==> src/rtl/pheap_level_pkg.sv <==
// Shared types, constants and helpers for the pipelined-heap level managers.
// Key/value widths are fixed here; a level's capacity must fit in CAP_W bits.
package pheap_level_pkg;

    localparam int KEY_W      = 8;
    localparam int VAL_W      = 8;
    localparam int MAX_LEVELS = 8;
    localparam int CAP_W      = MAX_LEVELS;

    typedef enum logic [1:0] {
        LENQ  = 2'd0,
        LDEQ  = 2'd1,
        LREPL = 2'd2
    } opcode_t;

    typedef enum logic [1:0] {
        DONE       = 2'd0,
        WAIT       = 2'd1,
        NEXT_LEVEL = 2'd2
    } done_t;

    typedef struct packed {
        logic [KEY_W-1:0] key;
        logic [VAL_W-1:0] value;
    } kv_t;

    typedef struct packed {
        logic             active;
        kv_t              kv;
        logic [CAP_W-1:0] capacity;
    } entry_t;

    localparam logic [KEY_W-1:0] KEY0        = '0;
    localparam kv_t              KV_EMPTY    = '0;
    localparam entry_t           ENTRY_EMPTY = '0;

    // Free slots in the subtree rooted at one node of the given level.
    function automatic logic [CAP_W-1:0] cap_init(input int levels, input int level);
        int span;
        span = levels - level + 1;
        return CAP_W'((32'd1 << span) - 32'd1);
    endfunction

    // Key that loses every comparison, so an emptied node never wins.
    function automatic kv_t fill_kv(input bit min_mode);
        kv_t f;
        f     = KV_EMPTY;
        f.key = min_mode ? {KEY_W{1'b1}} : KEY0;
        return f;
    endfunction

    function automatic logic better(input entry_t a, input entry_t b, input bit min_mode);
        if (!a.active) return 1'b0;
        if (!b.active) return 1'b1;
        return min_mode ? (a.kv.key < b.kv.key) : (a.kv.key > b.kv.key);
    endfunction

endpackage

==> src/rtl/pheap_child_sel.sv <==
// Combinational child picker: chooses which child an operation continues into
// and which child kv would be promoted into the current node.
module pheap_child_sel
    import pheap_level_pkg::*;
#(
    parameter bit MIN_MODE = 1'b0
) (
    input  entry_t  i_child_l,
    input  entry_t  i_child_r,
    input  kv_t     i_in,
    input  opcode_t i_op,
    output logic    o_end_pos,
    output kv_t     o_win_kv,
    output logic    o_in_stays
);

    entry_t w_in_e;
    logic   w_right_best;

    // NOTE: every output is given a value before any branch, so no latch is inferred.
    always_comb begin
        w_in_e        = ENTRY_EMPTY;
        w_in_e.active = 1'b1;
        w_in_e.kv     = i_in;

        // Left wins ties: right is chosen only when strictly better.
        w_right_best = better(i_child_r, i_child_l, MIN_MODE);
        o_win_kv     = w_right_best ? i_child_r.kv : i_child_l.kv;
        o_in_stays   = !better(i_child_l, w_in_e, MIN_MODE) &&
                       !better(i_child_r, w_in_e, MIN_MODE);
        o_end_pos    = w_right_best;

        if (i_op == LENQ) begin
            if (!i_child_r.active) begin
                o_end_pos = 1'b1;
            end else if (!i_child_l.active) begin
                o_end_pos = 1'b0;
            end else if ((i_child_l.capacity != '0) && (i_child_r.capacity != '0)) begin
                o_end_pos = better(i_child_l, i_child_r, MIN_MODE);
            end else if (i_child_l.capacity != '0) begin
                o_end_pos = 1'b0;
            end else begin
                o_end_pos = 1'b1;
            end
        end
    end

endmodule

==> src/rtl/pheap_level.sv <==
// One level of the pipelined-heap priority queue: owns 2^(LEVEL-1) nodes, runs a
// single ENQ/DEQ/REPL step on the selected node and hands the residue downward.
module pheap_level
    import pheap_level_pkg::*;
#(
    parameter int LEVELS   = 4,
    parameter int LEVEL    = 1,
    parameter bit MIN_MODE = 1'b0,
    parameter int PW       = (LEVEL > 1) ? LEVEL - 1 : 1
) (
    input  logic             clk,
    input  logic             rst_n,
    input  logic             start,
    input  opcode_t          op,
    input  logic [PW-1:0]    pos_in,
    input  kv_t              in,
    input  entry_t           rBotL,
    input  entry_t           rBotR,
    output logic             active,
    output done_t            done,
    output logic [PW-1:0]    raddrBot,
    output logic [LEVEL-1:0] pos_out,
    output kv_t              out,
    output kv_t              node_out,
    output logic             full,
    output logic             empty,
    output logic             err
);

    localparam int               NODES    = 1 << (LEVEL - 1);
    localparam logic [CAP_W-1:0] CAP_INIT = cap_init(LEVELS, LEVEL);
    localparam bit               IS_LEAF  = (LEVEL == LEVELS);
    localparam kv_t              FILL     = fill_kv(MIN_MODE);

    typedef enum logic {S_IDLE, S_EXEC} state_t;

    state_t           r_state;
    state_t           w_state_next;
    opcode_t          r_op;
    logic [PW-1:0]    r_pos;
    kv_t              r_in;
    entry_t           r_nodes [NODES];
    logic             r_active;
    done_t            r_done;
    kv_t              r_out;
    logic [LEVEL-1:0] r_pos_out;
    logic             r_err;

    logic [PW-1:0]    w_idx;
    logic [PW-1:0]    w_view_idx;
    entry_t           w_node;
    entry_t           w_view;
    entry_t           w_in_e;
    entry_t           w_child_l;
    entry_t           w_child_r;
    logic             w_end_pos;
    kv_t              w_win_kv;
    logic             w_in_stays;
    logic [LEVEL-1:0] w_pos_next;
    logic             w_wr;
    entry_t           w_wr_entry;
    kv_t              w_out;
    done_t            w_done;
    logic             w_err;

    // The top level has a single node, so its index inputs are don't-care.
    assign w_idx      = (LEVEL == 1) ? '0 : r_pos;
    assign w_view_idx = (LEVEL == 1) ? '0 : pos_in;
    assign w_node     = r_nodes[w_idx];
    assign w_view     = r_nodes[w_view_idx];

    always_comb begin
        w_child_l        = rBotL;
        w_child_r        = rBotR;
        w_child_l.active = rBotL.active & ~IS_LEAF;
        w_child_r.active = rBotR.active & ~IS_LEAF;
        w_in_e           = ENTRY_EMPTY;
        w_in_e.active    = 1'b1;
        w_in_e.kv        = r_in;
    end

    pheap_child_sel #(
        .MIN_MODE (MIN_MODE)
    ) u_child_sel (
        .i_child_l  (w_child_l),
        .i_child_r  (w_child_r),
        .i_in       (r_in),
        .i_op       (r_op),
        .o_end_pos  (w_end_pos),
        .o_win_kv   (w_win_kv),
        .o_in_stays (w_in_stays)
    );

    generate
        if (LEVEL == 1) begin : g_root_pos
            assign w_pos_next = w_end_pos;
        end else begin : g_inner_pos
            assign w_pos_next = {r_pos, w_end_pos};
        end
    endgenerate

    // Result of the EXEC cycle for the latched node.
    always_comb begin
        w_wr       = 1'b0;
        w_wr_entry = w_node;
        w_out      = KV_EMPTY;
        w_done     = DONE;
        w_err      = 1'b0;
        case (r_op)
            LENQ: begin
                if (w_node.capacity == '0) begin
                    w_err = 1'b1;
                end else begin
                    w_wr                = 1'b1;
                    w_wr_entry.capacity = w_node.capacity - 1'b1;
                    if (!w_node.active) begin
                        w_wr_entry.active = 1'b1;
                        w_wr_entry.kv     = r_in;
                    end else begin
                        if (better(w_in_e, w_node, MIN_MODE)) begin
                            w_wr_entry.kv = r_in;
                            w_out         = w_node.kv;
                        end else begin
                            w_out = r_in;
                        end
                        w_done = IS_LEAF ? DONE : NEXT_LEVEL;
                    end
                end
            end
            LDEQ: begin
                if (!w_node.active) begin
                    w_err = 1'b1;
                end else begin
                    w_wr                = 1'b1;
                    w_out               = w_node.kv;
                    w_wr_entry.capacity = (w_node.capacity >= CAP_INIT) ? CAP_INIT
                                                                         : w_node.capacity + 1'b1;
                    if (!w_child_l.active && !w_child_r.active) begin
                        w_wr_entry.active = 1'b0;
                        w_wr_entry.kv     = FILL;
                    end else begin
                        w_wr_entry.kv = w_win_kv;
                        w_done        = NEXT_LEVEL;
                    end
                end
            end
            LREPL: begin
                if (!w_node.active) begin
                    w_err = 1'b1;
                end else begin
                    w_wr = 1'b1;
                    if (w_in_stays) begin
                        w_wr_entry.kv = r_in;
                    end else begin
                        w_wr_entry.kv = w_win_kv;
                        w_out         = r_in;
                        w_done        = NEXT_LEVEL;
                    end
                end
            end
            default: w_err = 1'b1;
        endcase
    end

    always_comb begin
        w_state_next = r_state;
        case (r_state)
            S_IDLE:  if (start) w_state_next = S_EXEC;
            S_EXEC:  w_state_next = S_IDLE;
            default: w_state_next = S_IDLE;
        endcase
    end

    // NOTE: sequential state uses non-blocking assignments so every register samples pre-edge values.
    always_ff @(posedge clk or negedge rst_n) begin
        if (!rst_n) r_state <= S_IDLE;
        else        r_state <= w_state_next;
    end

    always_ff @(posedge clk or negedge rst_n) begin
        if (!rst_n) begin
            r_op      <= LENQ;
            r_pos     <= '0;
            r_in      <= KV_EMPTY;
            r_active  <= 1'b0;
            r_done    <= DONE;
            r_out     <= KV_EMPTY;
            r_pos_out <= '0;
            r_err     <= 1'b0;
            // NOTE: the node store is reset because every node must start empty with full capacity.
            for (int i = 0; i < NODES; i++) begin
                r_nodes[i] <= '{active: 1'b0, kv: FILL, capacity: CAP_INIT};
            end
        end else begin
            r_err <= 1'b0;
            case (r_state)
                S_IDLE: begin
                    if (start) begin
                        r_op     <= op;
                        r_pos    <= pos_in;
                        r_in     <= in;
                        r_active <= 1'b1;
                        r_done   <= WAIT;
                    end else begin
                        r_done <= DONE;
                    end
                end
                S_EXEC: begin
                    r_active  <= 1'b0;
                    r_done    <= w_done;
                    r_out     <= w_out;
                    r_pos_out <= w_pos_next;
                    r_err     <= w_err;
                    if (w_wr) r_nodes[w_idx] <= w_wr_entry;
                end
                default: r_active <= 1'b0;
            endcase
        end
    end

    assign active   = r_active;
    assign done     = r_done;
    assign raddrBot = r_pos;
    assign pos_out  = r_pos_out;
    assign out      = r_out;
    assign err      = r_err;
    assign node_out = w_view.kv;
    assign full     = (w_view.capacity == '0);
    assign empty    = (w_view.capacity == CAP_INIT);

endmodule

==> config.mk <==
export PLATFORM = asap7
export DESIGN_NAME = pheap_level
export DESIGN_NICKNAME = d
export VERILOG_FILES = /design/src/rtl/pheap_level_pkg.sv /design/src/rtl/pheap_child_sel.sv /design/src/rtl/pheap_level.sv
export SDC_FILE = /design/constraint.sdc
export NUM_CORES = 1
export LEC_CHECK = 0
export BUFFER_PORTS_ARGS = -buffer_cell BUFx2_ASAP7_75t_R
export CAP_MARGIN = 20
export CORE_ASPECT_RATIO = 1.75
export CORE_MARGIN = 1
export CORE_UTILIZATION = 45
export CORNER = TC
export CTS_BUF_LIST = BUFx8_ASAP7_75t_R BUFx16f_ASAP7_75t_R
export DETAILED_ROUTE_END_ITERATION = 7
export HOLD_SLACK_MARGIN = 12.0
export PLACE_DENSITY = 0.69
export SLEW_MARGIN = 20
export SYNTH_ARGS = -nofsm -noshare
export SYNTH_HDL_FRONTEND = slang
export SYNTH_SLANG_ARGS = --single-unit
==> constraint.sdc <==
# times in ps, capacitances in fF
create_clock -name clk -period 810 [get_ports clk]
set_clock_uncertainty 20 [all_clocks]
set_input_delay 81 -clock clk [delete_from_list [all_inputs] [get_ports clk]]
set_output_delay 81 -clock clk [all_outputs]
set_load 10 [all_outputs]
After elaboration in Yosys (flattened, before gate mapping)
Index checks and enable logic that the tools add are counted.
Cells by class
  multiplexer cells: 76
  bitwise gates (word level): 1
  $lt $le $gt $ge: 6
  add/subtract/negate cells: 2
  reductions and logical operators: 18
  eq/ne operators: 8
Operator list (number)
  $mux 16: 12
  $pmux 16 s3: 2
  $mux 25: 2
  $mux 1: 45
  $gt 8x8->1: 5
  $pmux 8 s2: 1
  $reduce_bool 8->1: 2
  $mux 2: 6
  $pmux 1 s2: 5
  $add 8x1->8 const B: 1
  $eq 8x4->1 const B: 1
  $ge 8x4->1 const B: 1
  $logic_not 8->1: 1
  $mux 8: 1
  $ne 2x2->1 const B: 4
  $sub 8x1->8 const B: 1
  $reduce_and 7->1: 1
  $pmux 2 s3: 1
  $reduce_and 5->1: 1
  $logic_not 1->1: 4
  $pmux 2 s2: 1
  $reduce_and 4->1: 1
  $logic_and 1x1->1: 3
  $ne 3x3->1 const B: 1
  8 further kinds: 8
Storage, ports and cells
  register bits after elaboration: 66
  input port bits: 72

Depth between registers and ports, before layout
Gate-level depths: netlist (run 1).
  depth in word-level cells: 17
  mapped depth: 11
  gate-level depth less buffers: 8

Cells and area by module
From an unflattened synthesis (run 1), not the netlist that was laid out.
Second synthesis, totals
  cells, all modules: 568
  area total of the unflattened synthesis: 74.183 sq um
By module, submodules not included
  pheap_level: sequential area each 24.640 sq um, instances 1, area each 57.926 sq um, cells an instance 420
  pheap_child_sel: sequential area each 0.000 sq um, instances 1, area each 16.257 sq um, cells an instance 148

Worst setup path before layout (run 1)
Ideal clock, no wire load.
  kind: register to register
  start point: register r_nodes[23] (netlist bit)
  end point: register r_out, in the netlist out[14]
  slack: 419.9 ps
  cell stages (with the launch flop): 11
  required time: 771.1 ps
  data arrival time: 351.3 ps
  buffers on the path: 2
  cells stage by stage: DFFASRHQNx1 -> XNOR2x1 -> OA211x2 -> OA211x2 -> OA211x2 -> OA21x2 -> OA22x2 -> BUFx6f -> BUFx12f -> OAI22x1 -> OA21x2
Between the ends
  cells in the longest elaborated chain, start to end: 10
RTL lines
  from (decl): line pheap_level.sv:42  | entry_t r_nodes [NODES];
  from (signal, indexed assignment): line pheap_level.sv:192  | r_nodes[i] <= '{active: 1'b0, kv: FILL, capacity: CAP_INIT};
  from (signal, indexed assignment): line pheap_level.sv:214  | if (w_wr) r_nodes[w_idx] <= w_wr_entry;
  $gt 8x8->1: line pheap_level_pkg.sv:55  | return min_mode ? (a.kv.key < b.kv.key) : (a.kv.key > b.kv.key);
  $mux 1: line pheap_level_pkg.sv:55
  $mux 1: line pheap_level_pkg.sv:54  | if (!b.active) return 1'b1;
  $mux 1: line pheap_level.sv:116  | if (!w_node.active) begin
  $mux 1: line pheap_level.sv:111  | if (w_node.capacity == '0) begin
  $mux 1: line pheap_level.sv:109  | case (r_op)
  $mux 16: line pheap_level.sv:120  | if (better(w_in_e, w_node, MIN_MODE)) begin
  $mux 16: line pheap_level.sv:116
  $mux 16: line pheap_level.sv:111
  $pmux 16 s3: line pheap_level.sv:109
  to (signal assigned): line pheap_level.sv:211  | r_out <= w_out;
  to (decl): line pheap_level.sv:45  | kv_t r_out;
No other way between the ends. The select of a mux whose other input is x is not followed.
A chain may end at the register's enable or synchronous reset.

==> impl_metrics.toml, run 1 <==
[synth]
yosysWarnings = 1
yosys_register_bits = 65
synth_common_cells = "INVx1 (77), DFFASRHQNx1 (65), AO21x1 (54)"
ys_top_cells_by_area = "DFFASRHQNx1 (36%), AO21x1 (6.9%), INVx1 (4.9%), OA21x2 (4.6%), XOR2x2 (4.0%)"
synth_cell_types = 41
synth_top_cell_by_area = "DFFASRHQNx1"
synth_cells = 518
synth_area_per_cell_um2 = 0.132
yosysTopAreaCellShare_pct = 36.1
yosysMostFrequentCell = "INVx1"
synth.cell_area_um2 = 68.3
seq_area_frac_synth_pct = 36.1
synth-main-ff-cell = "DFFASRHQNx1"
async_flop_share_pct = 100

[sta]
fmax_mhz = 2090
fin_setup_tns_ps = 0
rsz0062_at_grt = "no"
final-max-slew-violation-count = 0
final_hold_viol_count = 0
fin_crit_ps = 478
fin_crit_sh_pct = 59.1
max_slew_margin_pct = 40.9
setup_violations = 0
setup_slack_ps = 332
max_slew.worst_pin.slew_ps = 189

[cts]
cts_setup_buffers = 0
cts_buffers = 9
htreeDepth = 3
clk_pin_slew_ps = 10
clk_latency_ps = 60
cts_tree = "built"
cts-resized-gates = 0
root_buffer = "BUFx8"
ctsHoldBuffers = 0
cts_buffer_depth = 2
clock-sinks = 65

[route]
post_drt_wl_per_cell_um = 2.08
drtIter0Drc = 181
vias_per_cell = 6.83
final_antenna_net_count = 0
m3_length_um = 914
wl_mm = 1.63
dr.pass1.iters = 4
wl_m2_um = 494
drc = 0
vias = 5350
wl_m4_um = 143

[power_and_ir_drop]
finalPower_mw = 0.313
swShare_pct = 36.1
ir_drop_mv = 1.34
pwr-share-comb_pct = 32.1
clkPwrFrac_pct = 37.2
p_leak_nw = 58.1
intPower_mw = 0.200
p_switching_mw = 0.113
p_seq_share_pct = 30.7
power_density_nw_per_um2 = 3790

[die]
start_util_pct = 45.7
rows = 60
die_x_um = 11.3
dieArea_um2 = 207
fp.dieH_um = 18.3
ios = 112
core-area_um2 = 150

[cells_and_area]
area_delta_synth_final_pct = 20.8
fin_nets = 733
n_antenna_cell = 0
utilization_pct = 55.2
drive_gt1_share_pct = 35.7

[worst_setup_path]
path_class = "flop to flop"
cp.arrival_ps = 498
cp_max_fo = 33
end_kind = "flop"
crit_required_ps = 830
cp-start-kind = "flop"

[grt]
grt_pass1_vias = 5124
grt_max_degree = 66
grt_pass1_wl_mm = 2.51
globalRouteOverflowTotal = 0
grt_usage_pct = 9.66

[placed_design]
hpwlAfterDp_mm = 1.25
routabilityCongestion = 0.556
dpl_worst_slack_ps = 340
port_buffers = 111

[status]
status = "finished, final reports clean"

[job]
cap_violations = 0

[hold_path]
min_path_type = "input pin to flop"
cell type report:
cell class,count,area [um2]
Clock buffer,10,2.92
Clock inverter,3,0.146
Fill cell,836,67.1
Inverter,77,3.37
Multi-Input combinational cell,327,36.1
Sequential cell,65,24.6
Tap cell,120,3.50
Tie cell,65,2.84
Timing Repair Buffer,116,8.98
per-stage QoR:
| stage | std cells | area (um2) | hold WS [ps] |
|---|---|---|---|
| 2_1_floorplan | 582 | 71.1 | 34.0 |
| 3_3_place_gp | 767 | 78.7 | 37.3 |
| 3_5_place_dp | 767 | 78.7 | 37.5 |
| 4_1_cts | 780 | 81.8 | 23.2 |
| 5_1_grt | 783 | 82.5 | 21.0 |
| 6_report | 783 | 82.5 | 23.2 |
path summary, 6_finish.rpt:
path	startpoint	to	slack, ps	depth (start not counted)
max	done[0]	r_nodes[7]	332	7
min	in[3]	r_in[3]	23	2
max reg2reg	done[0]	r_nodes[7]	332	7
min reg2reg	out[8]	out[8]	38	1
max in group asynchronous	rst_n	r_nodes[0]	634	5
min in group asynchronous	rst_n	r_in[3]	27	3
cells by family (layout without fill, tap and decap cells):
logic type      after synthesis  in the layout  synth area share (%)
buf+inv                     125            206                  11.0
flops                        65             65                  36.1
simple gates                136            136                  18.5
compound gates              162            162                  27.7
fa+ha+maj                     3              3                 0.576
other cells                   1             65                0.0640
xor+xnor                     26             26                  6.15
placed cells by master, fill, tap and decap left out, types with 2 or more instances in the layout:
master       netlist  routed
AND2x2            25      25
AND3x1            18      18
AND4x1            26      26
AO21x1            54      54
AO221x1           17      17
AO22x1             6       6
AO32x1             3       3
AOI211x1           3       3
AOI21x1            3       3
AOI221x1           2       2
AOI22x1            7       7
BUFx16f            0      10
BUFx2             36     112
BUFx3              6       2
BUFx8              0       2
DFFASRHQNx1       65      65
INVx1             77      79
MAJx2              3       3
NAND2x1           28      28
NOR2x1            11      11
OA211x2            8       8
OA21x2            31      31
OA22x2             2       2
OAI21x1            5       5
OAI22x1           17      17
OR2x2             11      11
OR3x1              6       6
OR4x1              3       3
OR5x1              4       4
TIEHIx1            1      65
XNOR2x1            2       2
XNOR2x2            7       7
XOR2x2            17      17
state kept, by name, summed over array words and instances (netlist names):
| signal | cells |
|---|---|
| r_in | 16 |
| out | 16 |
| r_nodes | 25 |
| active | 1 |
| done | 2 |
| pos_out | 1 |
| raddrBot | 1 |
| err | 1 |
| r_op | 2 |
worst max-delay path, stage by stage (launching register included):
cell and delay [ps]:
DFFASRHQNx1 121, BUFx3 76, INVx1 56, AND3x1 58, AND2x2 37, AND4x1 37
XNOR2x2 26, AND2x2 19
layer usage:
metal	share of wire, %	track usage [%]	vias up
M3	56	22.1	363
M7	0	0	-
M2	30	18.5	2905
M1	-	-	2004
M4	8.8	2.25	78
M6	0	0	0
M5	4.7	3.72	0
power by group through the flow:
stage | Sequential [mW] | Combinational [mW] | Clock [mW]
6_report | 0.0962 | 0.101 | 0.116
5_1_grt | 0.0971 | 0.104 | 0.120
4_1_cts | 0.0962 | 0.0994 | 0.117
3_5_place_dp | 0.0973 | 0.0992 | 0
3_3_place_gp | 0.0972 | 0.0983 | 0
2_1_floorplan | 0.0912 | 0.0870 | 0
(Power assumes the default switching activity.)
==> run 2: changes to the inputs <==
--- a/config.mk
+++ b/config.mk
@@ -14,7 +14,7 @@
 export CTS_BUF_LIST = BUFx8_ASAP7_75t_R BUFx16f_ASAP7_75t_R
 export DETAILED_ROUTE_END_ITERATION = 7
 export HOLD_SLACK_MARGIN = 12.0
-export PLACE_DENSITY = 0.69
+export PLACE_DENSITY = 0.71
 export SLEW_MARGIN = 20
 export SYNTH_ARGS = -nofsm -noshare
 export SYNTH_HDL_FRONTEND = slang
==> constraint.sdc (replaced) <==
# times in ps, capacitances in fF
create_clock -name clk -period 390 [get_ports clk]
set_clock_uncertainty 20 [all_clocks]
set_input_delay 39 -clock clk [delete_from_list [all_inputs] [get_ports clk]]
set_output_delay 39 -clock clk [all_outputs]
set_load 10 [all_outputs]
==> run 2 against run 1 <==
Compared with the run above: global-route usage grew 0.26 points; die area is the same; sequential share of layout area shrank 1.3 points; sequential power grew 100%; clock-buffer cell count is the same; largest cell class unchanged.
==> impl_metrics.toml, run 2 (synthesis gave the netlist of run 1 again) <==
[grt]
m4_usage_pct = 2.25
gr-usage-m3_pct = 23.0
globalRouteOverflowTotal = 0
grt_pass1_wl_mm = 2.61
grt_use_m2_pct = 18.1
grt-busiest-layer = "M3"
grt_pass1_vias = 5526
grt_usage_pct = 9.93
grt_max_degree = 41

[route]
drc = 0
drtIter0Drc = 128
wl_mm = 1.67
post_drt_wl_per_cell_um = 1.98
dr.pass1.iters = 4
final_antenna_net_count = 0
vias = 5548
vias_per_cell = 6.57

[sta]
fin_crit_ps = 382
max_slew.worst_pin.slew_ps = 203
rsz0062_at_grt = "no"
fmax_mhz = 2620
max_slew_margin_pct = 36.6
final_hold_viol_count = 0
fin_crit_sh_pct = 97.9
fin_setup_tns_ps = 0
setup_violations = 0
final-max-slew-violation-count = 0

[die]
dieArea_um2 = 207
core-area_um2 = 150
ios = 112
fp.dieH_um = 18.3
rows = 60
start_util_pct = 45.7
die_x_um = 11.3

[worst_setup_path]
critical-path-top-cell-by-count = "OA211x2"
crit_required_ps = 405
cp.arrival_ps = 397
cp_max_fo = 8
end_kind = "flop"
worst_path_max_delay_cell = "DFFASRHQNx1"
path_class = "flop to flop"
cp-start-kind = "flop"
path_cells = "XNOR2x1, OA211x2, OA211x2, OA211x2, OA21x2, OA22x2, BUFx6f, OAI22x1, OA21x2"
critPathMaxStageDelay_ps = 71

[placed_design]
dp.cells = 794
port_buffers = 111
hpwlAfterDp_mm = 1.34
routabilityCongestion = 0.563

[cts]
clk_latency_ps = 54
root_buffer = "BUFx8"
cts_buffer_depth = 2
htreeDepth = 3
clk_pin_slew_ps = 16
cts_buffers = 9
cts_tree = "built"
clock-sinks = 65

[cells_and_area]
largest_reg_flops = 25
fin_nets = 792
area_delta_synth_final_pct = 26.4
top_register = "r_nodes"
drive_gt1_share_pct = 41.4
n_antenna_cell = 0
stdcell_count = 845
final_cell_mix = "BUFx2 (143), INVx1 (78), DFFASRHQNx1 (65), TIEHIx1 (65), AO21x1 (54)"
fillCellCount = 852
layout_commonest_cell = "BUFx2"

[power_and_ir_drop]
ir_drop_mv = 2.27
power_density_nw_per_um2 = 6860
p_leak_nw = 63.0

[hold_path]
min_path_type = "input pin to async pin"

[status]
status = "finished, final reports clean"

[job]
cap_violations = 0
## run 2: final timing paths
kind | startpoint | to | slack (ps) | depth (start not counted)
min reg2reg | pos_out | pos_out | 37 | 1
min | rst_n | out[2] | 10 | 2
max in group asynchronous | rst_n | r_nodes[2] | 243 | 2
max reg2reg | r_in[15] | out[3] | 8 | 9
min in group clk | rBotL[11] | r_nodes[11] | 13 | 3
max | r_in[15] | out[3] | 8 | 9
## run 2: final cells by class
class	count	area (um2)	share of cell area [%]
clock inverter	6	0.408	0.473
tie	65	2.84	3.29
timing repair buffer	175	13.7	15.9
sequential	65	24.6	28.5
multi-input combinational	327	36.1	41.8
inverter	77	3.37	3.90
clock buffer	10	1.75	2.03
tap	120	3.50	4.05
## run 2: layer usage
layer,vias to the layer above,wire length [um],share of wire (%)
M1,2124,-,-
M2,2989,494,30
M3,345,947,57
M4,90,130,7.8
M5,0,100,6.0
M6,0,0,0
M7,-,0,0
## run 2: metrics by stage
step	utilization, %	setup WS [ps]	cell area [um2]	hold slack [ps]	total power, mW
after floorplan	-	0.498	71.1	-7.67	0.370
after global placement	54.4	14.8	81.4	36.1	0.417
after detailed placement	54.4	11.3	81.4	37.1	0.420
after CTS	57.4	9.97	85.9	14.0	0.590
after global routing	57.7	0.594	86.3	13.4	0.609
final	57.7	8.02	86.3	9.53	0.592
## run 2: critical path, delay by kind of cell (launching register included)
| family | cells | cell delay (ps) |
|---|---|---|
| AO/OA/AOI/OAI | 7 | 219 |
| flip-flops | 1 | 70 |
| buffers and inverters | 1 | 25 |
| XOR/XNOR | 1 | 27 |
## run 2: report_power, final
part / total [mW] / switching, mW / internal [mW] / leakage (nW)
logic: 0.232 / 0.135 / 0.0976 / 49.4
clock network: 0.168 / 0.0760 / 0.0917 / 2.80
registers: 0.192 / 0.0209 / 0.171 / 10.8
total: 0.592 / 0.232 / 0.361 / 63.0
## run 2: what timing repair did
action                     CTS  global route
setup buffers                0             3
resized for setup            0             2
setup endpoints to repair    0            20
hold endpoints to repair    60             0
hold buffers                32             0
==> run 3: changes to the inputs <==
--- a/config.mk
+++ b/config.mk
@@ -5,9 +5,10 @@
 export SDC_FILE = /design/constraint.sdc
 export NUM_CORES = 1
 export LEC_CHECK = 0
+export ABC_AREA = 0
 export BUFFER_PORTS_ARGS = -buffer_cell BUFx2_ASAP7_75t_R
 export CAP_MARGIN = 20
-export CORE_ASPECT_RATIO = 1.75
+export CORE_ASPECT_RATIO = 0.5
 export CORE_MARGIN = 1
 export CORE_UTILIZATION = 45
 export CORNER = TC
==> run 3 against run 2 <==
Compared with the run above: sequential share of layout area grew 0.55 points; largest power group unchanged; critical endpoint is now out[4]; global-route usage shrank 0.37 points; routed wire length shrank 5.1%; total power grew 0.42%; first-iteration DRC count grew 11%; worst hold slack gained 5.0 ps.
==> impl_metrics.toml, run 3 (synthesis gave the netlist of run 1 again) <==
[route]
drc = 0
dr.pass1.iters = 4
final_antenna_net_count = 0
drtIter0Drc = 142
post_drt_wl_per_cell_um = 2.01
wl_mm = 1.59
vias = 5634
vias_per_cell = 7.13

[cells_and_area]
n_antenna_cell = 0
largest_reg_flops = 25
top_register = "r_nodes"
final_cell_mix = "BUFx2 (148), INVx1 (77), DFFASRHQNx1 (65), TIEHIx1 (65), AO21x1 (54)"
stdcell_count = 790
drive_gt1_share_pct = 41.8
fin_nets = 795
layout_commonest_cell = "BUFx2"
area_delta_synth_final_pct = 24.0

[die]
start_util_pct = 46.9
dieArea_um2 = 208
die_x_um = 19.4
core-area_um2 = 146
fp.dieH_um = 10.7
ios = 112
rows = 31

[cts]
cts_tree = "built"
cts_buffers = 9
cts-resized-gates = 0
clock-sinks = 65
clk_latency_ps = 54
clk_pin_slew_ps = 15
htreeDepth = 3
cts_buffer_depth = 2
root_buffer = "BUFx8"

[placed_design]
hpwlAfterDp_mm = 1.21
dp.cells = 734
port_buffers = 111
routabilityCongestion = 0.589

[grt]
grt_usage_pct = 9.55
grt_pass1_wl_mm = 2.52
globalRouteOverflowTotal = 0
grt_max_degree = 28
grt_pass1_vias = 5313

[sta]
fin_crit_sh_pct = 97.6
fmax_mhz = 2630
setup_violations = 0
final-max-slew-violation-count = 0
fin_crit_ps = 380
max_slew_margin_pct = 63.3
fin_setup_tns_ps = 0
max_slew.worst_pin.slew_ps = 117
rsz0062_at_grt = "no"
final_hold_viol_count = 0
fin_hold_ws_ps = 14.5

[worst_setup_path]
crit_required_ps = 405
r2r_setup_slack_ps = 10
end_kind = "flop"
cp.arrival_ps = 396
cp-start-kind = "flop"
path_class = "flop to flop"
cp_max_fo = 8

[status]
status = "finished, final reports clean"

[power_and_ir_drop]
power_density_nw_per_um2 = 7020
p_leak_nw = 62.7
ir_drop_mv = 1.89

[job]
cap_violations = 0

[hold_path]
min_path_type = "input pin to async pin"
run 3: what timing repair did:
item                                   in CTS  in global routing
endpoints found under the hold margin      54                  0
pin swaps                                   1                  1
setup endpoints to repair                  13                 15
setup buffers                               2                  1
hold buffers                               37                  0
run 3: layout make-up:
cell class                      count  area, um2
Clock inverter                      5      0.350
Inverter                           77       3.37
Timing Repair Buffer              178       13.6
Tap cell                           62       1.81
Tie cell                           65       2.84
Sequential cell                    65       24.6
Fill cell                         790       60.8
Multi-Input combinational cell    327       36.1
Clock buffer                       11       1.92
run 3: routing by layer:
metal | share of wire [%] | routed length (um) | vias to the layer above | global-route usage, %
M1 | - | - | 2132 | -
M2 | 37 | 581 | 3037 | 21.5
M3 | 46 | 736 | 385 | 18.8
M4 | 12 | 188 | 80 | 3.09
M5 | 5.1 | 81 | 0 | 3.21
M6 | 0 | 0 | 0 | 0
M7 | 0 | 0 | - | 0
run 3: worst max-delay path, stage by stage, from the launching register on:
cell	delay (ps)
DFFASRHQNx1	66
XNOR2x1	27
OA211x2	39
OA211x2	41
OA211x2	42
OA21x2	28
OA22x2	30
BUFx6f	24
OAI22x1	15
OA21x2	24
run 3: final timing paths:
| kind | cells past startpoint | from | endpoint |
|---|---|---|---|
| hold / removal | 4 | rst_n | r_nodes[0] |
| setup reg to reg | 9 | r_nodes[22] | out[4] |
| min in group clk | 4 | in[10] | r_in[10] |
| max in group asynchronous | 5 | rst_n | r_nodes[14] |
| setup / recovery | 9 | r_nodes[22] | out[4] |
| hold reg to reg | 1 | out[8] | out[8] |
run 3: power breakdown:
part | switching (mW) | total (mW) | internal (mW)
clock | 0.0760 | 0.175 | 0.0994
sequential | 0.0196 | 0.191 | 0.171
combinational | 0.133 | 0.228 | 0.0956
run 3: stage by stage:
stage | utilization [%] | cell area, um2 | setup slack [ps] | power (mW)
after detailed placement | 54.5 | 79.3 | -1.19 | 0.416
final | 58.2 | 84.7 | 9.53 | 0.595
after global placement | 54.5 | 79.3 | 3.21 | 0.415
after CTS | 58.1 | 84.5 | 9.20 | 0.596
after global routing | 58.2 | 84.7 | 0.255 | 0.612
after floorplan | - | 71.1 | 0.498 | 0.370
